The PDK used here is ASAP7 with modified .lib files: the timing, capacitance and power values were changed, while the .lef, .gds and wire RC files are unchanged. All results below are for the modified .lib, and differ from what the original PDK gives.

File: config.mk
export PLATFORM = asap7
export DESIGN_NAME = elevator_scheduler
export DESIGN_NICKNAME = d
export VERILOG_FILES = /design/src/rtl/elevator_scheduler.sv
export SDC_FILE = /design/constraint.sdc
export NUM_CORES = 1
export LEC_CHECK = 0
export ABC_AREA = 1
export BC_NLDM_LIB_FILES = /design/modified/asap7sc7p5t_AO_RVT_FF_nldm_211120.lib /design/modified/asap7sc7p5t_INVBUF_RVT_FF_nldm_220122.lib /design/modified/asap7sc7p5t_OA_RVT_FF_nldm_211120.lib /design/modified/asap7sc7p5t_SIMPLE_RVT_FF_nldm_211120.lib /design/modified/asap7sc7p5t_SEQ_RVT_FF_nldm_220123.lib
export BUFFER_PORTS_ARGS = -buffer_cell BUFx2_ASAP7_75t_R
export CAP_MARGIN = 20
export CORE_MARGIN = 1.5
export CORE_UTILIZATION = 41
export CORNER = BC
export CTS_CLUSTER_SIZE = 8
export DETAILED_ROUTE_END_ITERATION = 16
export PLACE_DENSITY_LB_ADDON = 0.3
export SLEW_MARGIN = 10
export SYNTH_ARGS = -nofsm -noshare
export SYNTH_HDL_FRONTEND = slang
export SYNTH_SLANG_ARGS = --single-unit
File: constraint.sdc
# times in ps, capacitances in fF
create_clock -name clk -period 490 [get_ports clk]
set_input_delay 98 -clock clk [delete_from_list [all_inputs] [get_ports clk]]
set_output_delay 98 -clock clk [all_outputs]
set_load 2 [all_outputs]
File: src/rtl/elevator_scheduler.sv
// Single-car SCAN elevator controller: latches floor calls, times travel and door dwell.
// Optional DOOR_HOLD_EN: when defined, door_hold freezes the door dwell timer.
module elevator_scheduler #(
  parameter int NUM_FLOORS    = 10,
  parameter int FLOOR_WIDTH   = 4,
  parameter int TRAVEL_CYCLES = 4,
  parameter int DOOR_CYCLES   = 3
) (
  input  logic                   clk,
  input  logic                   rst,
  input  logic [NUM_FLOORS-1:0]  floor_call,
  input  logic                   door_hold,
  output logic [FLOOR_WIDTH-1:0] current_floor,
  output logic                   dir_up,
  output logic                   moving,
  output logic                   door_open,
  output logic [NUM_FLOORS-1:0]  pending_requests,
  output logic [1:0]             state
);

  typedef enum logic [1:0] {
    IDLE      = 2'd0,
    MOVE_UP   = 2'd1,
    MOVE_DOWN = 2'd2,
    DOOR_OPEN = 2'd3
  } state_t;

  localparam int TIMER_MAX = (TRAVEL_CYCLES > DOOR_CYCLES) ? TRAVEL_CYCLES : DOOR_CYCLES;
  localparam int TIMER_W   = (TIMER_MAX > 1) ? $clog2(TIMER_MAX) : 1;
  localparam logic [TIMER_W-1:0]     TRAVEL_LAST = TIMER_W'(TRAVEL_CYCLES - 1);
  localparam logic [TIMER_W-1:0]     DOOR_LAST   = TIMER_W'(DOOR_CYCLES - 1);
  localparam logic [FLOOR_WIDTH-1:0] TOP_FLOOR   = FLOOR_WIDTH'(NUM_FLOORS - 1);

  function automatic logic [NUM_FLOORS-1:0] floor_mask(input logic [FLOOR_WIDTH-1:0] flr);
    return {{(NUM_FLOORS-1){1'b0}}, 1'b1} << flr;
  endfunction

  function automatic logic any_above(input logic [NUM_FLOORS-1:0] req,
                                     input logic [FLOOR_WIDTH-1:0] flr);
    logic hit;
    hit = 1'b0;
    for (int i = 0; i < NUM_FLOORS; i++) begin
      hit = hit | (req[i] & (FLOOR_WIDTH'(i) > flr));
    end
    return hit;
  endfunction

  function automatic logic any_below(input logic [NUM_FLOORS-1:0] req,
                                     input logic [FLOOR_WIDTH-1:0] flr);
    logic hit;
    hit = 1'b0;
    for (int i = 0; i < NUM_FLOORS; i++) begin
      hit = hit | (req[i] & (FLOOR_WIDTH'(i) < flr));
    end
    return hit;
  endfunction

  state_t                 state_r, next_state_s;
  logic [FLOOR_WIDTH-1:0] floor_r, next_floor_s, step_floor_s;
  logic [TIMER_W-1:0]     timer_r, next_timer_s;
  logic [NUM_FLOORS-1:0]  pending_r, clear_mask_s, cur_mask_s, step_mask_s;
  logic                   dir_up_r, next_dir_s, moving_r, door_open_r;
  logic                   here_s, above_s, below_s, step_hit_s, beyond_s;
  logic                   call_here_s, at_edge_s, hold_s;

  assign cur_mask_s   = floor_mask(floor_r);
  assign here_s       = |(pending_r & cur_mask_s);
  assign above_s      = any_above(pending_r, floor_r);
  assign below_s      = any_below(pending_r, floor_r);
  assign call_here_s  = |(floor_call & cur_mask_s);
  assign step_floor_s = (state_r == MOVE_DOWN) ? floor_r - FLOOR_WIDTH'(1'b1)
                                               : floor_r + FLOOR_WIDTH'(1'b1);
  assign step_mask_s  = floor_mask(step_floor_s);
  assign step_hit_s   = |(pending_r & step_mask_s);
  assign beyond_s     = (state_r == MOVE_DOWN) ? any_below(pending_r, step_floor_s)
                                               : any_above(pending_r, step_floor_s);
  // Guards the shaft ends even though moves are only entered toward a request.
  assign at_edge_s    = (state_r == MOVE_DOWN) ? (floor_r == '0) : (floor_r == TOP_FLOOR);

`ifdef DOOR_HOLD_EN
  assign hold_s = door_hold;
`else
  logic unused_door_hold_s;
  assign unused_door_hold_s = door_hold;
  assign hold_s = 1'b0;
`endif

  // Next-state, next-floor, direction, timer and request-clear decisions.
  always_comb begin
    next_state_s = state_r;
    next_floor_s = floor_r;
    next_dir_s   = dir_up_r;
    next_timer_s = timer_r;
    clear_mask_s = '0;
    case (state_r)
      IDLE: begin
        next_timer_s = '0;
        if (here_s) begin
          next_state_s = DOOR_OPEN;
          clear_mask_s = cur_mask_s;
        end else if (above_s && (dir_up_r || !below_s)) begin
          next_state_s = MOVE_UP;
          next_dir_s   = 1'b1;
        end else if (below_s) begin
          next_state_s = MOVE_DOWN;
          next_dir_s   = 1'b0;
        end else begin
          next_state_s = IDLE;
        end
      end
      MOVE_UP, MOVE_DOWN: begin
        if (timer_r != TRAVEL_LAST) begin
          next_timer_s = timer_r + TIMER_W'(1'b1);
        end else if (at_edge_s) begin
          next_timer_s = '0;
          next_state_s = IDLE;
        end else begin
          next_timer_s = '0;
          next_floor_s = step_floor_s;
          if (step_hit_s) begin
            next_state_s = DOOR_OPEN;
            clear_mask_s = step_mask_s;
          end else if (beyond_s) begin
            next_state_s = state_r;
          end else begin
            next_state_s = IDLE;
          end
        end
      end
      DOOR_OPEN: begin
        if (call_here_s) begin
          next_timer_s = '0;
          clear_mask_s = cur_mask_s;
        end else if (hold_s) begin
          next_timer_s = timer_r;
        end else if (timer_r != DOOR_LAST) begin
          next_timer_s = timer_r + TIMER_W'(1'b1);
        end else begin
          next_timer_s = '0;
          if (dir_up_r ? above_s : below_s) begin
            next_state_s = dir_up_r ? MOVE_UP : MOVE_DOWN;
          end else if (dir_up_r ? below_s : above_s) begin
            next_state_s = dir_up_r ? MOVE_DOWN : MOVE_UP;
            next_dir_s   = ~dir_up_r;
          end else begin
            next_state_s = IDLE;
          end
        end
      end
      default: begin
        next_state_s = IDLE;
        next_timer_s = '0;
      end
    endcase
  end

  // Car state, request latch and registered status outputs.
  always_ff @(posedge clk) begin
    if (rst) begin
      state_r     <= IDLE;
      floor_r     <= '0;
      dir_up_r    <= 1'b1;
      timer_r     <= '0;
      pending_r   <= '0;
      moving_r    <= 1'b0;
      door_open_r <= 1'b0;
    end else begin
      state_r     <= next_state_s;
      floor_r     <= next_floor_s;
      dir_up_r    <= next_dir_s;
      timer_r     <= next_timer_s;
      pending_r   <= (pending_r | floor_call) & ~clear_mask_s;
      moving_r    <= (next_state_s == MOVE_UP) || (next_state_s == MOVE_DOWN);
      door_open_r <= (next_state_s == DOOR_OPEN);
    end
  end

  assign current_floor    = floor_r;
  assign dir_up           = dir_up_r;
  assign moving           = moving_r;
  assign door_open        = door_open_r;
  assign pending_requests = pending_r;
  assign state            = state_r;

endmodule

File: asap7_excerpts/config.mk
# Some lines of asap7/config.mk
# A value set with ?= is a default, which the design's own settings replace.
export DONT_USE_CELLS          = *x1p*_ASAP7* *xp*_ASAP7*
export DONT_USE_CELLS          += SDF* ICG*
export MIN_ROUTING_LAYER       ?= M2
export MIN_CLK_ROUTING_LAYER   ?= M4
export MAX_ROUTING_LAYER       ?= M7
File: asap7_excerpts/tech.lef
# Some lines of asap7/lef/asap7_tech_1x_201209.lef
LAYER M1
  TYPE ROUTING ;
  DIRECTION VERTICAL ;
  PITCH 0.036 ;
  WIDTH 0.018 ;
END M1
LAYER M2
  TYPE ROUTING ;
  DIRECTION HORIZONTAL ;
  WIDTH 0.018 ;
  PITCH 0.045 0.036 ;
END M2
LAYER M3
  TYPE ROUTING ;
  DIRECTION VERTICAL ;
  PITCH 0.036 ;
  WIDTH 0.018 ;
END M3
LAYER M4
  TYPE ROUTING ;
  DIRECTION HORIZONTAL ;
  PITCH 0.048 ;
  WIDTH 0.024 ;
END M4
LAYER M5
  TYPE ROUTING ;
  DIRECTION VERTICAL ;
  PITCH 0.048 ;
  WIDTH 0.024 ;
END M5
LAYER M6
  TYPE ROUTING ;
  DIRECTION HORIZONTAL ;
  PITCH 0.064 ;
  WIDTH 0.032 ;
END M6
LAYER M7
  TYPE ROUTING ;
  DIRECTION VERTICAL ;
  PITCH 0.064 ;
  WIDTH 0.032 ;
  TYPE ROUTING ;
  DIRECTION VERTICAL ;
END M7
# Some lines of asap7/lef/asap7sc7p5t_28_R_1x_220121a.lef
SITE asap7sc7p5t
  CLASS CORE ;
  SIZE 0.054 BY 0.270 ;
END asap7sc7p5t
File: asap7_excerpts/setRC.tcl
# Some lines of asap7/setRC.tcl
# kohm/um and fF/um, for estimates until the routed wires are extracted.
set_layer_rc -layer M2 -resistance 4.62311E-02 -capacitance 1.84542E-01
set_layer_rc -layer M3 -resistance 3.63251E-02 -capacitance 1.53955E-01
set_layer_rc -layer M4 -resistance 2.03083E-02 -capacitance 1.89434E-01
set_layer_rc -layer M5 -resistance 1.93005E-02 -capacitance 1.71593E-01
set_layer_rc -layer M6 -resistance 1.18619E-02 -capacitance 1.76146E-01
set_layer_rc -layer M7 -resistance 1.25311E-02 -capacitance 1.47030E-01
set_wire_rc -signal -resistance 3.23151E-02 -capacitance 1.73323E-01
set_wire_rc -clock -resistance 5.13971E-02 -capacitance 1.44549E-01
File: asap7_excerpts/modified/cells.lib
/* Modified .lib (not the original ASAP7 values) */
/* Excerpt of the modified library that the flow read. Cells: for some kinds of gate, the type with
   the most total area after synthesis of the first run. Some cells of the worst setup path after
   layout of the first run are included. Delay tables are given for some arcs of that path, cut to
   the rows and columns near its slews and loads. The other tables are samples, cut to their first
   index points. All files have the units and conditions of the first. Everything else is left out.
   */
/* /design/modified/asap7sc7p5t_AO_RVT_FF_nldm_211120.lib (modified) */
library (asap7sc7p5t_AO_RVT_FF_nldm_211120) {
  delay_model : table_lookup;
  capacitive_load_unit (1,ff);
  leakage_power_unit : "1pW";
  time_unit : "1ps";
  voltage_unit : "1V";
  nom_voltage : 0.77;
  lu_table_template (delay_template_7x7_x1) {
    variable_1 : input_net_transition;
    variable_2 : total_output_net_capacitance;
  }
  cell (AO21x1_ASAP7_75t_R) {
    area : 0.08748;
    leakage_power () {
      value : 145.987;
    }
    pin (Y) {
      direction : output;
      function : "(A1 * A2) + (B)";
      timing () {
        related_pin : "A1";
        timing_sense : positive_unate;
        timing_type : combinational;
        cell_rise (delay_template_7x7_x1) {
          index_1 ("5, 10, 20");
          index_2 ("0.72, 1.44, 2.88");
          values ( \
            "19.6888, 23.321, 29.8267", \
            "21.0907, 24.7288, 31.2259", \
            "23.4118, 27.1165, 33.6827" \
          );
        }
      }
    }
    pin (A1) {
      direction : input;
      capacitance : 0.638608;
    }
    pin (A2) {
      direction : input;
      capacitance : 0.653198;
    }
    pin (B) {
      direction : input;
      capacitance : 0.653497;
    }
  }
}
/* /design/modified/asap7sc7p5t_INVBUF_RVT_FF_nldm_220122.lib (modified) */
library (asap7sc7p5t_INVBUF_RVT_FF_nldm_211120) {
  lu_table_template (delay_template_7x7_x1) {
    variable_1 : input_net_transition;
    variable_2 : total_output_net_capacitance;
  }
  cell (BUFx2_ASAP7_75t_R) {
    area : 0.0729;
    leakage_power () {
      value : 113.942;
    }
    pin (Y) {
      direction : output;
      function : "A";
    }
    pin (A) {
      direction : input;
      capacitance : 0.461634;
    }
  }
  cell (BUFx3_ASAP7_75t_R) {
    area : 0.08748;
    pin (Y) {
      direction : output;
      function : "A";
      timing () {
        related_pin : "A";
        timing_sense : positive_unate;
        timing_type : combinational;
        cell_fall (delay_template_7x7_x1) {
          index_1 ("40, 80");
          index_2 ("2.88, 5.76");
          values ( \
            "35.9499, 40.3443", \
            "46.1877, 50.8323" \
          );
        }
      }
    }
    pin (A) {
      direction : input;
      capacitance : 0.55481;
    }
  }
  cell (INVx1_ASAP7_75t_R) {
    area : 0.04374;
    leakage_power () {
      value : 65.8847;
    }
    pin (Y) {
      direction : output;
      function : "!A";
    }
    pin (A) {
      direction : input;
      capacitance : 0.55381;
    }
  }
  cell (INVx3_ASAP7_75t_R) {
    area : 0.0729;
    pin (Y) {
      direction : output;
      function : "!A";
      timing () {
        related_pin : "A";
        timing_sense : negative_unate;
        timing_type : combinational;
        cell_rise (delay_template_7x7_x1) {
          index_1 ("20, 40");
          index_2 ("2.88, 5.76");
          values ( \
            "16.4791, 22.6633", \
            "22.0301, 30.352" \
          );
        }
      }
    }
    pin (A) {
      direction : input;
      capacitance : 1.58715;
    }
  }
}
/* /design/modified/asap7sc7p5t_OA_RVT_FF_nldm_211120.lib (modified) */
library (asap7sc7p5t_OA_RVT_FF_nldm_211120) {
  lu_table_template (delay_template_7x7_x1) {
    variable_1 : input_net_transition;
    variable_2 : total_output_net_capacitance;
  }
  power_lut_template (power_template_7x7_x1) {
    variable_1 : input_transition_time;
    variable_2 : total_output_net_capacitance;
  }
  cell (OAI21x1_ASAP7_75t_R) {
    area : 0.11664;
    leakage_power () {
      value : 173.992;
    }
    pin (Y) {
      direction : output;
      function : "(!A1 * !A2) + (!B)";
      timing () {
        related_pin : "A2";
        timing_sense : negative_unate;
        timing_type : combinational;
        cell_rise (delay_template_7x7_x1) {
          index_1 ("40, 80");
          index_2 ("1.44, 2.88");
          values ( \
            "18.9522, 24.4825", \
            "24.4165, 31.2398" \
          );
        }
      }
      internal_power () {
        related_pin : "B";
        when : "(!A1 * A2)";
        rise_power (power_template_7x7_x1) {
          index_1 ("5, 10, 20");
          index_2 ("0.72, 1.44");
          values ( \
            "0.587314, 0.59867", \
            "0.573708, 0.580561", \
            "0.57387, 0.579071" \
          );
        }
      }
    }
    pin (A1) {
      direction : input;
      capacitance : 1.30117;
    }
    pin (A2) {
      direction : input;
      capacitance : 1.13287;
    }
    pin (B) {
      direction : input;
      capacitance : 1.44783;
    }
  }
}
/* /design/modified/asap7sc7p5t_SIMPLE_RVT_FF_nldm_211120.lib (modified) */
library (asap7sc7p5t_SIMPLE_RVT_FF_nldm_250407) {
  lu_table_template (delay_template_7x7) {
    variable_1 : input_net_transition;
    variable_2 : total_output_net_capacitance;
  }
  power_lut_template (power_template_7x7) {
    variable_1 : input_transition_time;
    variable_2 : total_output_net_capacitance;
  }
  cell (AND3x1_ASAP7_75t_R) {
    area : 0.08748;
    cell_leakage_power : 116.713;
    leakage_power () {
      value : 116.713;
    }
    pin (Y) {
      direction : output;
      function : "(A * B * C)";
      timing () {
        related_pin : "A";
        timing_sense : positive_unate;
        timing_type : combinational;
        cell_rise (delay_template_7x7) {
          index_1 ("5, 10, 20");
          index_2 ("0.72, 1.44");
          values ( \
            "22.2878, 25.9102", \
            "24.0647, 27.6668", \
            "27.5868, 31.2079" \
          );
        }
      }
    }
    pin (A) {
      direction : input;
      capacitance : 0.653322;
    }
    pin (B) {
      direction : input;
      capacitance : 0.612447;
    }
    pin (C) {
      direction : input;
      capacitance : 0.645417;
    }
  }
  cell (NAND2x1_ASAP7_75t_R) {
    area : 0.08748;
    cell_leakage_power : 110.995;
    leakage_power () {
      value : 110.995;
    }
    pin (Y) {
      direction : output;
      function : "(!A) + (!B)";
    }
    pin (A) {
      direction : input;
      capacitance : 0.949502;
    }
    pin (B) {
      direction : input;
      capacitance : 0.950884;
    }
  }
  cell (NAND2x2_ASAP7_75t_R) {
    area : 0.1458;
    pin (Y) {
      direction : output;
      function : "(!A) + (!B)";
      timing () {
        related_pin : "A";
        timing_sense : negative_unate;
        timing_type : combinational;
        cell_fall (delay_template_7x7) {
          index_1 ("20, 40");
          index_2 ("1.44, 2.88");
          values ( \
            "13.9012, 17.4813", \
            "16.2743, 20.8374" \
          );
        }
      }
    }
    pin (A) {
      direction : input;
      capacitance : 1.8472;
    }
    pin (B) {
      direction : input;
      capacitance : 1.95515;
    }
  }
  cell (NOR2x1_ASAP7_75t_R) {
    area : 0.08748;
    cell_leakage_power : 57.3411;
    leakage_power () {
      value : 57.3411;
    }
    pin (Y) {
      direction : output;
      function : "(!A * !B)";
      internal_power () {
        related_pin : "B";
        rise_power (power_template_7x7) {
          index_1 ("5, 10, 20");
          index_2 ("0.72, 1.44");
          values ( \
            "0.804232, 0.822818", \
            "0.783568, 0.798981", \
            "0.779917, 0.787737" \
          );
        }
      }
    }
    pin (A) {
      direction : input;
      capacitance : 0.838869;
    }
    pin (B) {
      direction : input;
      capacitance : 0.850226;
    }
  }
  cell (NOR2x2_ASAP7_75t_R) {
    area : 0.1458;
    pin (Y) {
      direction : output;
      function : "(!A * !B)";
      timing () {
        related_pin : "A";
        timing_sense : negative_unate;
        timing_type : combinational;
        cell_fall (delay_template_7x7) {
          index_1 ("10, 20, 40");
          index_2 ("1.44, 2.88, 5.76");
          values ( \
            "10.9807, 13.3438, 17.8712", \
            "13.9303, 16.926, 21.9543", \
            "17.9108, 21.8511, 28.3754" \
          );
        }
      }
    }
    pin (A) {
      direction : input;
      capacitance : 1.6234;
    }
    pin (B) {
      direction : input;
      capacitance : 1.71447;
    }
  }
  cell (OR4x1_ASAP7_75t_R) {
    area : 0.10206;
    cell_leakage_power : 120.873;
    leakage_power () {
      value : 120.873;
    }
    pin (Y) {
      direction : output;
      function : "(A) + (B) + (C) + (D)";
      timing () {
        related_pin : "A";
        timing_sense : positive_unate;
        timing_type : combinational;
        cell_rise (delay_template_7x7) {
          index_1 ("5, 10");
          index_2 ("0.72, 1.44");
          values ( \
            "18.5271, 22.3525", \
            "21.1744, 25.0043" \
          );
        }
      }
    }
    pin (A) {
      direction : input;
      capacitance : 0.47299;
    }
    pin (B) {
      direction : input;
      capacitance : 0.441824;
    }
    pin (C) {
      direction : input;
      capacitance : 0.44088;
    }
    pin (D) {
      direction : input;
      capacitance : 0.453919;
    }
  }
}
/* /design/modified/asap7sc7p5t_SEQ_RVT_FF_nldm_220123.lib (modified) */
library (asap7sc7p5t_SEQ_RVT_FF_nldm_220123) {
  lu_table_template (delay_template_7x7) {
    variable_1 : input_net_transition;
    variable_2 : total_output_net_capacitance;
  }
  power_lut_template (passive_power_template_7x1) {
    variable_1 : input_transition_time;
  }
  cell (DFFHQNx1_ASAP7_75t_R) {
    area : 0.2916;
    leakage_power () {
      value : 259.201;
    }
    pin (QN) {
      direction : output;
      function : "IQN";
      timing () {
        related_pin : "CLK";
        timing_sense : non_unate;
        timing_type : rising_edge;
        cell_fall (delay_template_7x7) {
          index_1 ("40, 80");
          index_2 ("2.88, 5.76");
          values ( \
            "64.145, 75.5766", \
            "70.8152, 82.257" \
          );
        }
      }
    }
    pin (CLK) {
      direction : input;
      capacitance : 0.480249;
      internal_power () {
        when : "(!D * !QN)";
        fall_power (passive_power_template_7x1) {
          index_1 ("5, 10");
          values ( \
            "1.02191, 1.01366" \
          );
        }
      }
    }
    pin (D) {
      direction : input;
      capacitance : 0.571642;
    }
    ff (IQN,IQNN) {
      clocked_on : "CLK";
      next_state : "!D";
    }
  }
}
(results with the modified .lib)
# Word level (Yosys, flattened, before mapping)
# Cells that the tools add are included.
[word_totals] register_bits=21 input_bits=13 out_inout_bits=19
[classes] add_sub_neg=3 order_cmp=38 n_eq_ne=15 shifts=2 muxes=37 bitwise_logic=81 n_reduce_logical=13
[op_table] operator="10-bit 2-to-1 mux" count=5
[op_table] operator="10-bit AND" count=4
[op_table] operator="1-bit AND" count=38
[op_table] operator="1-bit bitwise OR" count=34
[op_table] operator="3-bit by 4-bit greater-than comparator with 1-bit output, first input constant" count=8
[op_table] operator="3-bit by 4-bit less-than comparator with 1-bit output, first input constant" count=8
[op_table] operator="2-bit 2-to-1 mux" count=16
[op_table] operator="10-bit case mux with 3 select lines" count=1
[op_table] operator="10-bit OR reduction" count=3
[op_table] operator="1-bit by 4-bit << shifter with 10-bit output, first input constant" count=2
[op_table] operator="2-bit by 4-bit greater-than comparator with 1-bit output, first input constant" count=4
[op_table] operator="4-bit greater-than comparator, first input constant" count=4
[op_table] operator="1-bit by 4-bit less-than comparator with 1-bit output, first input constant" count=4
[op_table] operator="2-bit by 4-bit less-than comparator with 1-bit output, first input constant" count=4
[op_table] operator="4-bit less-than comparator, first input constant" count=4
[op_table] operator="2-bit != test, second input constant" count=7
[op_table] operator="2-bit case mux with 3 select lines" count=2
[op_table] operator="1-bit 2-to-1 mux" count=11
[op_table] operator="10-bit NOT" count=1
[op_table] operator="10-bit bitwise OR" count=1
[op_table] operator="2-bit equality test, second input constant" count=4
[op_table] operator="1-bit by 4-bit greater-than comparator with 1-bit output, first input constant" count=2
[op_table] operator="7-bit AND reduction" count=1
[op_table] operator="4-bit by 1-bit adder with 4-bit output, second input constant" count=1
[op_table] operator="16 further kinds" count=20

# Logic depth before layout (Yosys ltp)
# Gate-level depths: netlist of the first run.
[depth] depth_word=21 mapped_depth=18 mapped_depth_nobuf=17

# Least setup slack after synthesis of the first run
# Ideal clock, no wire load.
[synth_path] kind="flip-flop to flip-flop" start="reg state_r[1], in the netlist state[1]" end="reg door_open_r, in the netlist door_open" arrival_time_ps=421.2 path_slack_ps=50.2 path_stages_with_launch=17 n_path_buf=0 period_less_slack_ps=439.8 cell_sequence="DFFHQNx1 > INVx5 > NAND2x2 > NOR2x2 > NOR2x2 > NOR2x2 > NOR2x2 > OAI21x1 > NOR2x2 > INVx3 > OAI22x1 > NOR2x2 > NAND2x2 > NOR3x1 > OAI21x1 > NAND2x2 > NOR2x2"
[synth_between] elab_chain_len=20
[synth_lines] item="start, declared" line="58" rtl="state_t state_r, next_state_s;"
[synth_lines] item="start signal, assigned" line="168" rtl="state_r <= next_state_s;"
[synth_lines] item="2-bit equality test"
[synth_lines] item="4-bit 2-to-1 mux" line="71" rtl="assign step_floor_s = (state_r == MOVE_DOWN) ? floor_r - FLOOR_WIDTH'(1'b1)"
[synth_lines] item="1-bit by 4-bit less-than comparator with 1-bit output" line="53" rtl="hit = hit | (req[i] & (FLOOR_WIDTH'(i) < flr));"
[synth_lines] item="1-bit AND" line="53"
[synth_lines] item="1-bit bitwise OR (9 in a row)" line="53"
[synth_lines] item="1-bit 2-to-1 mux" line="75" rtl="assign beyond_s = (state_r == MOVE_DOWN) ? any_below(pending_r, step_floor_s)"
[synth_lines] item="2-bit 2-to-1 mux" line="123" rtl="end else if (beyond_s) begin"
[synth_lines] item="2-bit 2-to-1 mux" line="120" rtl="if (step_hit_s) begin"
[synth_lines] item="2-bit 2-to-1 mux" line="114" rtl="end else if (at_edge_s) begin"
[synth_lines] item="2-bit 2-to-1 mux" line="112" rtl="if (timer_r != TRAVEL_LAST) begin"
[synth_lines] item="2-bit case mux with 3 select lines *" line="95" rtl="case (state_r)"
[synth_lines] item="2-bit equality test *" line="174" rtl="door_open_r <= (next_state_s == DOOR_OPEN);"
[synth_lines] item="end signal, assigned" line="174"
[synth_lines] item="end, declared" line="62" rtl="logic dir_up_r, next_dir_s, moving_r, door_open_r;"
# Mark *: on every way between the ends. The rest lies on a longest branch, timed or not.
# A chain may end at the register's enable or synchronous reset.

# Final worst setup path of the first run
[layout_path] start="reg state_r[0], in the netlist state[0]" end="reg door_open_r, in the netlist door_open"
# Same word-level chain as after synthesis.

# Cells and area after synthesis of the first run, for the excerpt's cell types
[synth_cells_by_type] cell_type="DFFHQNx1" count=21 area_um2=6.124
[synth_cells_by_type] cell_type="NOR2x1" count=58 area_um2=5.074
[synth_cells_by_type] cell_type="OAI21x1" count=35 area_um2=4.082
[synth_cells_by_type] cell_type="NOR2x2" count=17 area_um2=2.479
[synth_cells_by_type] cell_type="NAND2x1" count=22 area_um2=1.925
[synth_cells_by_type] cell_type="INVx1" count=34 area_um2=1.487
[synth_cells_by_type] cell_type="AO21x1" count=15 area_um2=1.312
[synth_cells_by_type] cell_type="AND3x1" count=12 area_um2=1.050
[synth_cells_by_type] cell_type="BUFx2" count=9 area_um2=0.656
[synth_cells_by_type] cell_type="NAND2x2" count=4 area_um2=0.583
[synth_cells_by_type] cell_type="OR4x1" count=3 area_um2=0.306
[synth_cells_by_type] cell_type="BUFx3" count=3 area_um2=0.262
[synth_cells_by_type] cell_type="INVx3" count=2 area_um2=0.146
[synth_cells_by_type] cell_type="other types (19)" count=99 area_um2=13.239
[synth_cells_by_type] cell_type="total" count=334 area_um2=38.724

# Worst setup path after layout of the first run, arc by arc
# With extracted wires. A load is pins plus wire; the timer also models wire resistance, so a delay can differ from the table's value at that load.
[layout_launch] kind="flip-flop to flip-flop" launch_clk_at_ps=58.1
[layout_path_arcs] cell_type="DFFHQNx1" pins="CLK->QN" edges="rise->fall" input_wire_delay_ps=0.0 in_slew_ps=48.7 load_cap_fF=3.61 cell_delay_ps=68.4 out_arrival_ps=126.5
[layout_path_arcs] cell_type="INVx2" pins="A->Y" edges="fall->rise" input_wire_delay_ps=0.2 in_slew_ps=37.4 load_cap_fF=4.64 cell_delay_ps=31.4 out_arrival_ps=158.1
[layout_path_arcs] cell_type="NOR2x2" pins="B->Y" edges="rise->fall" input_wire_delay_ps=0.2 in_slew_ps=40.9 load_cap_fF=6.06 cell_delay_ps=26.4 out_arrival_ps=184.7
[layout_path_arcs] cell_type="NOR2x2" pins="A->Y" edges="fall->rise" input_wire_delay_ps=1.3 in_slew_ps=35.1 load_cap_fF=5.16 cell_delay_ps=22.7 out_arrival_ps=208.7
[layout_path_arcs] cell_type="NOR2x1" pins="B->Y" edges="rise->fall" input_wire_delay_ps=0.8 in_slew_ps=30.3 load_cap_fF=3.56 cell_delay_ps=25.5 out_arrival_ps=235.0
[layout_path_arcs] cell_type="NOR3x2" pins="B->Y" edges="fall->rise" input_wire_delay_ps=0.2 in_slew_ps=43.7 load_cap_fF=5.72 cell_delay_ps=28.1 out_arrival_ps=263.3
[layout_path_arcs] cell_type="NOR2x2" pins="B->Y" edges="rise->fall" input_wire_delay_ps=0.3 in_slew_ps=40.3 load_cap_fF=8.94 cell_delay_ps=31.6 out_arrival_ps=295.2
[layout_path_arcs] cell_type="BUFx3" pins="A->Y" edges="fall->fall" input_wire_delay_ps=1.6 in_slew_ps=43.5 load_cap_fF=4.09 cell_delay_ps=38.5 out_arrival_ps=335.3
[layout_path_arcs] cell_type="NOR3x1" pins="C->Y" edges="fall->rise" input_wire_delay_ps=0.2 in_slew_ps=18.0 load_cap_fF=1.61 cell_delay_ps=17.7 out_arrival_ps=353.2
[layout_path_arcs] cell_type="NOR2x2" pins="A->Y" edges="rise->fall" input_wire_delay_ps=0.1 in_slew_ps=29.2 load_cap_fF=1.87 cell_delay_ps=16.7 out_arrival_ps=370.0
[layout_path_arcs] cell_type="NAND2x2" pins="A->Y" edges="fall->rise" input_wire_delay_ps=0.2 in_slew_ps=17.7 load_cap_fF=3.06 cell_delay_ps=26.0 out_arrival_ps=396.2
[layout_path_arcs] cell_type="NOR3x1" pins="B->Y" edges="rise->fall" input_wire_delay_ps=0.3 in_slew_ps=29.6 load_cap_fF=5.34 cell_delay_ps=34.8 out_arrival_ps=431.2
[layout_path_arcs] cell_type="OAI21x1" pins="A2->Y" edges="fall->rise" input_wire_delay_ps=1.1 in_slew_ps=52.2 load_cap_fF=1.91 cell_delay_ps=22.5 out_arrival_ps=454.8
[layout_path_arcs] cell_type="NOR2x2" pins="B->Y" edges="rise->fall" input_wire_delay_ps=0.2 in_slew_ps=28.8 load_cap_fF=4.20 cell_delay_ps=19.4 out_arrival_ps=474.4
[layout_path_arcs] cell_type="INVx3" pins="A->Y" edges="fall->rise" input_wire_delay_ps=0.5 in_slew_ps=25.9 load_cap_fF=3.46 cell_delay_ps=19.4 out_arrival_ps=494.4
[layout_path_arcs] cell_type="NAND2x2" pins="A->Y" edges="rise->fall" input_wire_delay_ps=0.3 in_slew_ps=23.8 load_cap_fF=1.74 cell_delay_ps=15.1 out_arrival_ps=509.7
[layout_path_arcs] cell_type="NOR2x2" pins="B->Y" edges="fall->rise" input_wire_delay_ps=0.1 in_slew_ps=26.4 load_cap_fF=0.64 cell_delay_ps=10.8 out_arrival_ps=520.7
[layout_path_end] arrival_time_ps=520.7 required_ps=539.5 path_slack_ps=18.8

(results with the modified .lib)
==> results.md, run 1 <==
- The flow ran to the end, and the final reports show no timing, DRC or antenna violations.
- The layout has 516 filler cells.
- The worst slew margin relative to its limit is 46.5%.
- The number of cells traversed by the worst hold path is 2.
- Setup violations remaining at the end of the flow were counted as 0.
- The final route contains 3051 vias.
- Buffers inserted to repair hold after CTS numbered 0.
- The actual transition at the worst max-transition pin is 171 ps.
- STA classifies the critical path startpoint as a flop.
- The area of the die is 162 um^2.
- The die outline width is 12.7 um.
- Synthesis produced a netlist with a net count of 347.
- Derived from the worst setup path, the maximum achievable clock frequency is 2.12 GHz.
- In this run the clock root is driven by a BUFx2_ASAP7_75t_R.
- The worst hold path begins at rst.
- The final sum of negative setup slack is 0 ps.
- For this design, the slowest cell found on the critical path is DFFHQNx1_ASAP7_75t_R.
- The number of maximum-capacitance violations is 0.
- The layout overhead on the synthesized area is 13.3%.
- The worst flop-to-flop path startpoint is state[0].
- The height of the die is 12.7 um.
- The reg-to-reg setup timing slack is 19 ps.
- The average cell area after synthesis is 0.116 um^2.
- The total overflow reported by the global router is 0.
- The number of cells on the worst reg-to-reg path is 16.
- For this design, the sink count on the clock tree is 21.
- Counting the buffers created by CTS gives 3.
- The number of rows created at floorplan is 35.
- The data arrival time at the worst-slack endpoint is 521 ps.
- Setup repair after global routing left no endpoint under its margin.
- The number of diodes is 0.
- The HPWL after detailed placement is 793 um.
- The top cell family by delay on the critical path is simple AND/OR/NAND/NOR gates.
- The pin count of the biggest net entering global routing is 15.
- The boundary pin count is 32.
- The overall routing resource usage is 7.02%.
- Counting flops with an async set or reset pin after synthesis yields a share of 0%.
- After synthesis, the netlist uses 32 different library cells.
- The class of the most critical hold timing path is in -> reg.
- Once the floorplan was initialized, standard cells occupied 42.4% of the core.
- The static leakage is 42.5 nW.
- The number of synthesized register bits is 21.
- The worst hold path terminates at door_open.
- The first routing iteration left 65 violations.
- The per-cell routed wire length is 2.09 um.
- The clock tree buffer depth is 2.
- The worst setup skew after layout is 5.68 ps.
- The number of global-route vias before repair is 2815.
- In this run the power density over the cells is 7670 nW/um^2.
- The count of antenna-violating nets left after detailed routing is 0.
- The number of nets in the final layout is 390.
- The data required time of the worst path is 540 ps.
- In this run the worst path has a maximum fanout of 7.
- The count of endpoints failing hold in the final timing report came to 0.
- The clock insertion delay at the later pin of the skew report is 58 ps.
- The worst setup path is of the reg -> reg kind.
- The register area is 6.14 um^2.
- The number of warnings printed during yosys synthesis is 1.
- The maximum vdd ir drop is 1.77 mV.
- In the synthesized netlist the dominant register cell turns out to be DFFHQNx1_ASAP7_75t_R.
- The fraction of layout instances using a drive strength above 1 is 34.0%.
- The portion of the clock cycle consumed by the worst path in the final layout is 96.2%.
- The final weighted congestion of routability-driven global placement is 0.586.
- For this block, the routed nets add up to 933 um of wire.
- At the end of the flow the core is filled with cells to 48.0%.
- The multi-input logic area is 28.7 um^2.
- The sequential cell area fraction in the yosys report is 15.8%.
- Before antenna repair, the detailed router went through 4 iterations.
- The TritonCTS clock tree is done.
- During placement, the flow inserted port buffers numbering 30.
- The per-cell via count in the routed design is 6.84.
- The critical path's largest stage delay is 68 ps.
- The end of the worst register-to-register path is door_open.
- The post-synthesis instance area is 38.7 um^2.
- Subtracting the final worst setup slack from the clock period gives 471 ps.
- The buffer and inverter count on the worst path is 3.
- The number of pins exceeding their max-slew limit in the final report is 0.
- Walking the worst path, the cells encountered are INVx2, NOR2x2, NOR2x2, NOR2x1, NOR3x2, NOR2x2, BUFx3, NOR3x1, NOR2x2, NAND2x2, NOR3x1, OAI21x1, NOR2x2, INVx3, NAND2x2, NOR2x2.
- The first-pass GRT wire length is 1470 um.
- In this run the number of H-tree levels came out at 1.
- In this run the standard cell core region covers 91.3 um^2.
- STA classifies the critical path endpoint as a flop.
- The remaining design rule violation count is 0.
- In this design, the critical path's most frequently occurring cell is NOR2x2_ASAP7_75t_R.
- Clock-pin slew was measured on the worst setup and hold paths at 49 ps.
- The number of standard cells after synthesis is 334.
- The overall power consumption is 0.000337 W.
==> report_power, final <==
group	internal, W	switching (W)	leakage, nW
Clock	0.0000128	0.0000231	0.336
Sequential	0.000106	0.0000105	5.80
Combinational	0.0000833	0.000101	36.4
==> registers in the layout (all words and copies together) (netlist names) <==
signal / count
current_floor: 4
dir_up: 1
door_open: 1
moving: 1
pending_requests: 10
state: 2
timer_r: 2
==> metrics by stage <==
stage               hold slack (ps)  std cells  area (um^2)  worst slack, ps
finish                         62.5        446         43.9             18.8
global route                   61.5        446         43.9             2.81
CTS                            62.8        445         43.8             17.1
detailed placement             65.8        441         43.5             22.7
global placement               64.9        441         43.5             25.9
floorplan                      62.5        334         38.7             50.2
==> worst max path at each step <==
stage,to,cells past startpoint,startpoint
3_5_place_dp,door_open,16,state[0]
5_1_grt,door_open,16,state[0]
3_3_place_gp,door_open,16,state[1]
4_1_cts,door_open,16,state[0]
2_1_floorplan,door_open,16,state[1]
6_report,door_open,16,state[0]
==> Yosys cell counts, drive strengths merged, types with 4 or more instances <==
master	n	area, um^2
AND2	8	0.700
AND3	12	1.05
AND4	4	0.408
AO21	15	1.31
AOI21	7	0.816
BUF	16	1.62
DFFHQN	21	6.12
INV	45	2.29
NAND2	26	2.51
NOR2	75	7.55
NOR3	29	5.04
OA21	19	1.94
OA211	5	0.583
OAI21	35	4.08
==> layout make-up <==
cell class	instances	area share, %
multi-input cells	252	65.4
flip-flops and latches	21	14.0
repair buffers	54	10.0
inverters	45	5.22
well taps	70	4.65
clock buffers	3	0.498
clock inverters	1	0.233
==> layout by cell type, fill, tap and decap left out <==
master,count
NOR2x1_ASAP7_75t_R,58
OAI21x1_ASAP7_75t_R,35
INVx1_ASAP7_75t_R,34
BUFx2_ASAP7_75t_R,33
NOR3x1_ASAP7_75t_R,26
NAND2x1_ASAP7_75t_R,22
BUFx3_ASAP7_75t_R,22
DFFHQNx1_ASAP7_75t_R,20
OA21x2_ASAP7_75t_R,19
NOR2x2_ASAP7_75t_R,17
AO21x1_ASAP7_75t_R,15
AND3x1_ASAP7_75t_R,12
AND2x2_ASAP7_75t_R,8
AOI21x1_ASAP7_75t_R,7
INVx2_ASAP7_75t_R,5
OA211x2_ASAP7_75t_R,5
NAND2x2_ASAP7_75t_R,4
AND4x1_ASAP7_75t_R,4
INVx4_ASAP7_75t_R,3
NOR3x2_ASAP7_75t_R,3
AOI211x1_ASAP7_75t_R,3
OR4x1_ASAP7_75t_R,3
AOI221x1_ASAP7_75t_R,3
AO221x1_ASAP7_75t_R,3
INVx5_ASAP7_75t_R,2
INVx3_ASAP7_75t_R,2
AOI22x1_ASAP7_75t_R,2
BUFx6f_ASAP7_75t_R,2
OAI22x1_ASAP7_75t_R,1
OA22x2_ASAP7_75t_R,1
OA221x2_ASAP7_75t_R,1
DFFHQNx2_ASAP7_75t_R,1
==> kinds of logic (layout without fill, tap and decap cells) <==
| family | Yosys count | after routing | share of synthesized area [%] |
|---|---|---|---|
| and+or+nand+nor | 157 | 157 | 45.4 |
| DFF | 21 | 21 | 15.8 |
| AOI/OAI and AO/OA | 95 | 95 | 28.7 |
| buffers and inverters | 61 | 103 | 10.1 |
==> repair_timing <==
| item | in CTS | in global routing |
|---|---|---|
| endpoints found under the hold margin | 0 | 0 |
| setup endpoints to repair | 0 | 2 |
| setup buffers | 0 | 1 |
| gates resized for setup | 0 | 1 |
==> layer usage <==
metal	routed length (um)	vias to the layer above	global-route usage (%)
M1	-	1197	-
M2	375	1665	16.6
M3	461	157	14.6
M4	73	32	1.63
M5	23	0	1.05
M6	0	0	0
M7	0	-	0
(Power assumes the default switching activity.)
==> run 2, diff against run 1 <==
--- a/config.mk
+++ b/config.mk
@@ -9,6 +9,7 @@
 export BC_NLDM_LIB_FILES = /design/modified/asap7sc7p5t_AO_RVT_FF_nldm_211120.lib /design/modified/asap7sc7p5t_INVBUF_RVT_FF_nldm_220122.lib /design/modified/asap7sc7p5t_OA_RVT_FF_nldm_211120.lib /design/modified/asap7sc7p5t_SIMPLE_RVT_FF_nldm_211120.lib /design/modified/asap7sc7p5t_SEQ_RVT_FF_nldm_220123.lib
 export BUFFER_PORTS_ARGS = -buffer_cell BUFx2_ASAP7_75t_R
 export CAP_MARGIN = 20
+export CORE_ASPECT_RATIO = 1.5
 export CORE_MARGIN = 1.5
 export CORE_UTILIZATION = 41
 export CORNER = BC
(results with the modified .lib)
==> run 2 against run 1 <==
Against the previous run:
- clock power grew 10%
- first-iteration DRC count shrank 12%
- flip-flop and latch count did not move
- critical path depth up 1
- final cell count is 1.8% higher
- design area down 0.60%
- clock-buffer cell count unchanged
==> results.md, run 2 (synthesis results as in run 1) <==
- The flow ran to the end, and the final reports show no timing, DRC or antenna violations.
- The number of diodes is 0 (unchanged).
- Relative to the synthesized area, the layout overhead comes to 12.7%.
- The clock insertion delay at the later pin of the skew report is 64 ps (+5 ps).
- The number of buffer cells added on primary ports is 30 (unchanged).
- The flip-flop count of the largest register after layout is 10 (unchanged).
- The clock tree buffer depth is 2 (unchanged).
- The total iterations of the first detailed-routing run is 4 (unchanged).
- The via count is 3018 (-1.1%).
- The per-cell routed wire length is 2.15 um (+2.7%).
- The boundary pin count was 32 (unchanged).
- The maximum vdd ir drop is 1.63 mV (-7.8%).
- The final weighted congestion of routability-driven global placement is 0.547 (-6.8%).
- The number of cell instances on the worst register-to-register path is 17 (+1).
- The half-perimeter wire length after placement came to 832 um (+5.0%).
- The height of the die is 14.9 um (+17%).
- The area inside the core boundary is 91.5 um^2 (+0.21%).
- The overall routing resource usage was 7.30% (+0.28 points).
- The clock root buffer is BUFx4_ASAP7_75t_R.
- The effective utilization at floorplan is 42.3% (-0.088 points).
- The power per standard cell area came to 7700 nW/um^2 (+0.35%).
- The number of rows created at floorplan is 43 (+23%).
- The combinational power share was 53.6% (-1.1 points).
- The part of the power in registers is 34.6% (about the same).
- The static leakage was 41.5 nW (-2.3%).
- The count of endpoints failing hold in the final timing report came to 0 (unchanged).
- The switching component of the power is 0.000132 W (-1.4%).
- The number of nets in the final layout came to 382 (-2.1%).
- The net switching share of the total power was 39.4% (-0.46 points).
- The number of pins exceeding their max-slew limit in the final report was 0 (unchanged).
- Setup repair after global routing left no endpoint under its margin.
- The violation count after the first detailed-route iteration is 57 (-12%).
- The maximum clock rate is 2.14 GHz (+0.93%).
- The hold buffer count at cts is 0 (unchanged).
- The data required time of the worst path is 542 ps (+3 ps).
- The critical path startpoint category is a flop.
- The number of cells traversed by the worst hold path was 2 (unchanged).
- The TritonCTS clock tree is done.
- The pin count of the biggest net entering global routing is 15 (unchanged).
- The worst slew margin relative to its limit was 46.3% (-0.18 points).
- The data arrival time at the worst-slack endpoint is 519 ps (-2 ps).
- The final count of negative-setup-slack endpoints is 0 (unchanged).
- The worst setup path category is reg -> reg.
- The routed wire length is 975 um (+4.5%).
- The internal cell power was 0.000203 W (+0.50%).
- The count of antenna-violating nets left after detailed routing is 0 (unchanged).
- The time the worst path needs with I/O delays and setup is 467 ps (-4.35 ps).
- The remaining design rule violation count is 0 (unchanged).
- The library cells used most frequently in the layout, excluding fill and tap cells, are NOR2x1_ASAP7_75t_R, OAI21x1_ASAP7_75t_R, INVx1_ASAP7_75t_R.
- The commonest non-fill, non-tap cell in the layout is NOR2x1_ASAP7_75t_R.
- The first-pass GRT wire length is 1490 um (+2.0%).
- The final sum of negative setup slack is 0 ps (unchanged).
- The number of clock sinks came to 21 (unchanged).
- The largest fanout of any net on the critical path came to 7 (unchanged).
- The area of the die is 163 um^2 (+0.75%).
- The number of buffers created by CTS was 3 (unchanged).
- The portion of the clock cycle consumed by the worst path in the final layout came to 95.3% (-0.89 points).
- The fraction of layout instances using a drive strength above 1 came to 33.2% (-0.89 points).
- The clock slew seen by the registers of the worst setup and hold paths came to 29 ps (-19 ps).
- The die outline width came to 10.9 um (-14%).
- The worst hold margin is 62.6 ps (+0.148 ps).
- The per-cell via count in the routed design came to 6.65 (-2.8%).
- The total overflow reported by the global router is 0 (unchanged).
- The clock network power share is 11.8% (+1.1 points).
- STA classifies the critical path endpoint as a flop.
- The worst setup skew after layout came to 3.41 ps (-2.27 ps).
- The number of global-route vias before repair was 2795 (-0.71%).
- The number of maximum-capacitance violations came to 0 (unchanged).
- The number of filler cells placed in the layout is 514 (-0.39%).
- The actual transition at the worst max-transition pin is 172 ps (+0.567 ps).
- The depth of the CTS H-tree is 1 (unchanged).
- The tightest min-delay check is of the in -> reg type.
[run 2: cell types whose count changed in the layout (fill, tap and decap cells not counted), moves of 2 or more]
cell / previous run / this run
BUFx2_ASAP7_75t_R: 33 / 30
DFFHQNx2_ASAP7_75t_R: 1 / 3
BUFx4_ASAP7_75t_R: 0 / 3
BUFx3_ASAP7_75t_R: 22 / 16
DFFHQNx1_ASAP7_75t_R: 20 / 18
BUFx6f_ASAP7_75t_R: 2 / 0
[run 2: routing by layer]
metal	vias to the layer above	wire length [um]	GRT usage, %
M1	1181	-	-
M2	1668	326	13.7
M3	143	569	17.8
M4	26	51	1.10
M5	0	27	1.92
M6	0	0	0
M7	-	0	0
[run 2: cell type report]
class / instances / area [um^2] / area share (%)
Inverter: 45 / 2.29 / 5.25
Clock inverter: 1 / 0.0729 / 0.167
Multi-Input combinational cell: 252 / 28.7 / 65.8
Tap cell: 86 / 2.51 / 5.75
Sequential cell: 21 / 6.17 / 14.1
Timing Repair Buffer: 46 / 3.59 / 8.22
Clock buffer: 3 / 0.306 / 0.702
[run 2: path summary, 6_finish.rpt]
path                              endpoint  startpoint  slack, ps
worst max-delay path                moving    state[0]         23
worst min-delay path             door_open         rst         63
worst max register to register      moving    state[0]         23
worst min register to register  timer_r[0]  timer_r[1]         67
[run 2: power by group through the flow]
stage,Combinational [W],Clock (W),Sequential (W)
after global placement,0.000179,0,0.000120
after CTS,0.000180,0.0000395,0.000116
after global routing,0.000188,0.0000419,0.000117
final,0.000180,0.0000396,0.000116
after floorplan,0.000155,0,0.000115
after detailed placement,0.000180,0,0.000120
[run 2: repair_timing]
action	CTS	global route
setup buffers	0	0
gates resized for setup	0	3
endpoints found under the hold margin	0	0
endpoints found under the setup margin	0	2
[run 2: critical path, cell delays in order (launching register included)]
cell and delay (ps):
DFFHQNx1_ASAP7_75t_R 67, INVx2_ASAP7_75t_R 27, NOR2x2_ASAP7_75t_R 26, NOR2x2_ASAP7_75t_R 26
NOR2x1_ASAP7_75t_R 27, NOR3x2_ASAP7_75t_R 31, NOR2x2_ASAP7_75t_R 34, BUFx3_ASAP7_75t_R 41
OAI21x1_ASAP7_75t_R 15, OAI21x1_ASAP7_75t_R 13, NOR2x1_ASAP7_75t_R 16, NAND2x1_ASAP7_75t_R 19
NOR2x1_ASAP7_75t_R 17, NOR2x1_ASAP7_75t_R 20, NOR3x1_ASAP7_75t_R 18, OAI21x1_ASAP7_75t_R 25
OAI21x1_ASAP7_75t_R 14, NOR2x1_ASAP7_75t_R 14
[run 2: per-stage QoR]
| step | cell area, um^2 | setup WS (ps) | cells | total power (W) | util, % |
|---|---|---|---|---|---|
| 4_1_cts | 43.6 | 17.1 | 454 | 0.000336 | 47.6 |
| 5_1_grt | 43.6 | 1.60 | 454 | 0.000347 | 47.7 |
| 6_report | 43.6 | 23.1 | 454 | 0.000336 | 47.7 |
| 3_3_place_gp | 43.2 | 20.6 | 450 | 0.000299 | 47.2 |
| 2_1_floorplan | 38.7 | 50.2 | 334 | 0.000270 | - |
| 3_5_place_dp | 43.2 | 17.9 | 450 | 0.000300 | 47.2 |
==> run 3, diff against run 2 <==
--- a/config.mk
+++ b/config.mk
@@ -15,6 +15,7 @@
 export CORNER = BC
 export CTS_CLUSTER_SIZE = 8
 export DETAILED_ROUTE_END_ITERATION = 16
+export GPL_TIMING_DRIVEN = 0
 export PLACE_DENSITY_LB_ADDON = 0.3
 export SLEW_MARGIN = 10
 export SYNTH_ARGS = -nofsm -noshare
(results with the modified .lib)
==> run 3 against run 2 <==
Against the previous run:
- wire length down 0.62%
- combinational power up 3%
- fmax down 0.22%
- clock skew down 0.59 ps
- non-clock buffer count up 2
- design area up 1.3%
- clock-buffer cell count unchanged
- worst setup slack worse by 1.0 ps
- register-to-register slack about the same
==> results.md, run 3 (synthesis results as in run 1) <==
- The portion of the clock cycle consumed by the worst path in the final layout is 95.5% (+0.21 points).
- The data arrival time at the worst-slack endpoint came to 522 ps (+3 ps).
- The fraction of layout instances using a drive strength above 1 is 33.5% (+0.36 points).
- The number of buffer cells added on primary ports was 29 (-3.3%).
- The pin count of the biggest net entering global routing is 13 (-2).
- The worst hold margin is 61.9 ps (-0.690 ps).
- The final weighted congestion of routability-driven global placement is 0.539 (-1.4%).
- The combinational power share was 55.0% (+1.4 points).
- The reg-to-reg setup timing slack is 22 ps (about the same).
- The via count is 2999 (-0.63%).
- Setup repair after global routing left no endpoint under its margin.
- The launch point of the worst path is current_floor[0].
- The amount of wire on M3 after detailed routing is 542 um (-4.7%).
- TritonCTS built the clock tree.
- The top cell types in the final layout, fill and taps aside, are NOR2x1_ASAP7_75t_R, BUFx2_ASAP7_75t_R, OAI21x1_ASAP7_75t_R.
- The number of rows created at floorplan came to 43 (unchanged).
- The total overflow reported by the global router was 0 (unchanged).
- The maximum vdd ir drop is 1.82 mV (+12%).
- The area of the die is 163 um^2 (unchanged).
- The final sum of negative setup slack is 0 ps (unchanged).
- The height of the die was 14.9 um (unchanged).
- The endpoint of the most critical setup path is door_open.
- The number of global-route vias before repair is 2861 (+2.4%).
- The actual transition at the worst max-transition pin is 94.7 ps (-77.1 ps).
- The worst slew margin relative to its limit is 70.4% (+24 points).
- The number of buffers created by CTS is 3 (unchanged).
- The core utilization of the finished layout is 48.3% (+0.62 points).
- The internal cell power is 0.000206 W (+1.0%).
- The hold buffer count at cts was 0 (unchanged).
- The end of the worst register-to-register path is door_open.
- The depth of the CTS H-tree is 1 (unchanged).
- The count of non-filler cells in the finished layout is 456 (+0.44%).
- The count of antenna-violating nets left after detailed routing is 0 (unchanged).
- The flow ran to the end, and the final reports show no timing, DRC or antenna violations.
- The number of diodes was 0 (unchanged).
- In this run the top signal layer used is M5.
- The area inside the core boundary came to 91.5 um^2 (unchanged).
- The boundary pin count is 32 (unchanged).
- The static leakage came to 42.2 nW (+1.7%).
- The clock slew seen by the registers of the worst setup and hold paths was 29 ps (about the same).
- The violation count after the first detailed-route iteration was 48 (-16%).
- The largest fanout of any net on the critical path came to 10 (+3).
- By startpoint and endpoint, the worst setup path is classified as reg -> reg.
- The clock tree buffer depth is 2 (unchanged).
- The clock insertion delay at the later pin of the skew report is 63 ps (about the same).
- The effective utilization at floorplan is 42.3% (unchanged).
- The commonest non-fill, non-tap cell in the layout is NOR2x1_ASAP7_75t_R.
- The part of the power in registers came to 33.2% (-1.4 points).
- STA classifies the critical path startpoint as a flop.
- The first-pass GRT wire length was 1490 um (-0.60%).
- The clock network power share came to 11.8% (about the same).
- The data required time of the worst path was 544 ps (+2 ps).
- The clock root buffer is BUFx4_ASAP7_75t_R.
- The register area is 6.14 um^2 (-0.47%).
- The time the worst path needs with I/O delays and setup came to 468 ps (+1.02 ps).
- The placement-stage cell area came to 43.3 um^2 (+0.34%).
- The routed wire length is 969 um (-0.62%).
- The net switching share of the total power is 39.3% (-0.13 points).
- The number of clock sinks was 21 (unchanged).
- From synthesis to final layout, the design area changed by 14.1%.
- The per-cell routed wire length is 2.13 um (-1.1%).
- The class of the most critical hold timing path is in -> reg.
- The total iterations of the first detailed-routing run is 4 (unchanged).
- The number of pins exceeding their max-slew limit in the final report came to 0 (unchanged).
- The worst flop-to-flop path startpoint is current_floor[0].
- The routed length on M4 is 67 um (+31%).
- The remaining design rule violation count was 0 (unchanged).
- The switching component of the power is 0.000133 W (+0.51%).
- The per-cell via count in the routed design came to 6.58 (-1.1%).
- The half-perimeter wire length after placement is 814 um (-2.2%).
- The overall routing resource usage came to 7.24% (-0.062 points).
- The number of cell instances on the worst register-to-register path is 17 (unchanged).
- The count of endpoints failing hold in the final timing report is 0 (unchanged).
- The final design instance area without fill is 44.2 um^2 (+1.3%).
- The placed instance count was 449 (-0.22%).
- The wire length on M2 came to 321 um (-1.5%).
- The worst setup path is captured at a flop.
- The die outline width is 10.9 um (unchanged).
- The number of filler cells placed in the layout was 524 (+1.9%).
- The final count of negative-setup-slack endpoints is 0 (unchanged).
- The maximum clock rate is 2.14 GHz (-0.22%).
- The number of nets in the final layout was 384 (+0.52%).
- The number of maximum-capacitance violations came to 0 (unchanged).
- The worst setup skew after layout came to 2.82 ps (-0.588 ps).
- The flip-flop count of the largest register after layout is 10 (unchanged).
- The power per standard cell area is 7660 nW/um^2 (-0.47%).
- The multi-input logic area is 28.9 um^2 (+0.66%).
run 3: how the worst min path moves through the flow:
stage                     depth (start not counted)        from  slack (ps)         end
after global placement                            1  timer_r[1]          64  timer_r[0]
after floorplan                                   1  timer_r[1]          62  timer_r[0]
after global routing                              2         rst          62   door_open
after CTS                                         2         rst          62   door_open
final                                             2         rst          62   door_open
after detailed placement                          1  timer_r[1]          65  timer_r[0]
run 3: area by class of cell:
class | count | area share [%]
buffer | 16 | 3.66
timing repair buffer | 32 | 5.38
clock inverter | 1 | 0.165
tap | 86 | 5.67
multi-input combinational | 252 | 65.4
clock buffer | 3 | 0.693
inverter | 45 | 5.18
sequential | 21 | 13.9
run 3: worst max-delay path, cell delays in order, from the launching register on:
cell and delay [ps]:
DFFHQNx1_ASAP7_75t_R 52, BUFx6f_ASAP7_75t_R 32, NOR2x2_ASAP7_75t_R 27, INVx4_ASAP7_75t_R 18
NOR2x2_ASAP7_75t_R 22, NOR2x1_ASAP7_75t_R 27, NOR3x2_ASAP7_75t_R 28, NOR2x2_ASAP7_75t_R 23
BUFx12f_ASAP7_75t_R 32, NOR2x2_ASAP7_75t_R 14, INVx1_ASAP7_75t_R 17, OAI22x1_ASAP7_75t_R 25
NOR3x1_ASAP7_75t_R 43, OAI21x1_ASAP7_75t_R 23, NOR2x2_ASAP7_75t_R 19, INVx3_ASAP7_75t_R 19
NAND2x2_ASAP7_75t_R 15, NOR2x2_ASAP7_75t_R 11
run 3: power by group through the flow:
| stage | logic (W) | registers [W] | clock network [W] |
|---|---|---|---|
| global placement | 0.000181 | 0.000115 | 0 |
| floorplan | 0.000155 | 0.000115 | 0 |
| finish | 0.000186 | 0.000112 | 0.0000400 |
| global route | 0.000194 | 0.000113 | 0.0000422 |
| CTS | 0.000182 | 0.000112 | 0.0000405 |
| detailed placement | 0.000181 | 0.000116 | 0 |
run 3: repair_timing:
| action | CTS | global route |
|---|---|---|
| setup buffers | 0 | 3 |
| endpoints found under the setup margin | 0 | 3 |
| resized for setup | 0 | 3 |
run 3: routing by layer:
metal | global-route usage (%) | vias to the layer above
M1 | - | 1184
M2 | 13.7 | 1643
M3 | 17.0 | 145
M4 | 1.29 | 27
M5 | 2.54 | 0
M6 | 0 | 0
M7 | 0 | -
run 3: stage by stage:
stage | power (W) | setup slack, ps
6_report | 0.000339 | 22.1
5_1_grt | 0.000349 | 6.99
4_1_cts | 0.000334 | 5.71
3_5_place_dp | 0.000297 | 6.34
3_3_place_gp | 0.000296 | 7.47
2_1_floorplan | 0.000270 | 50.2
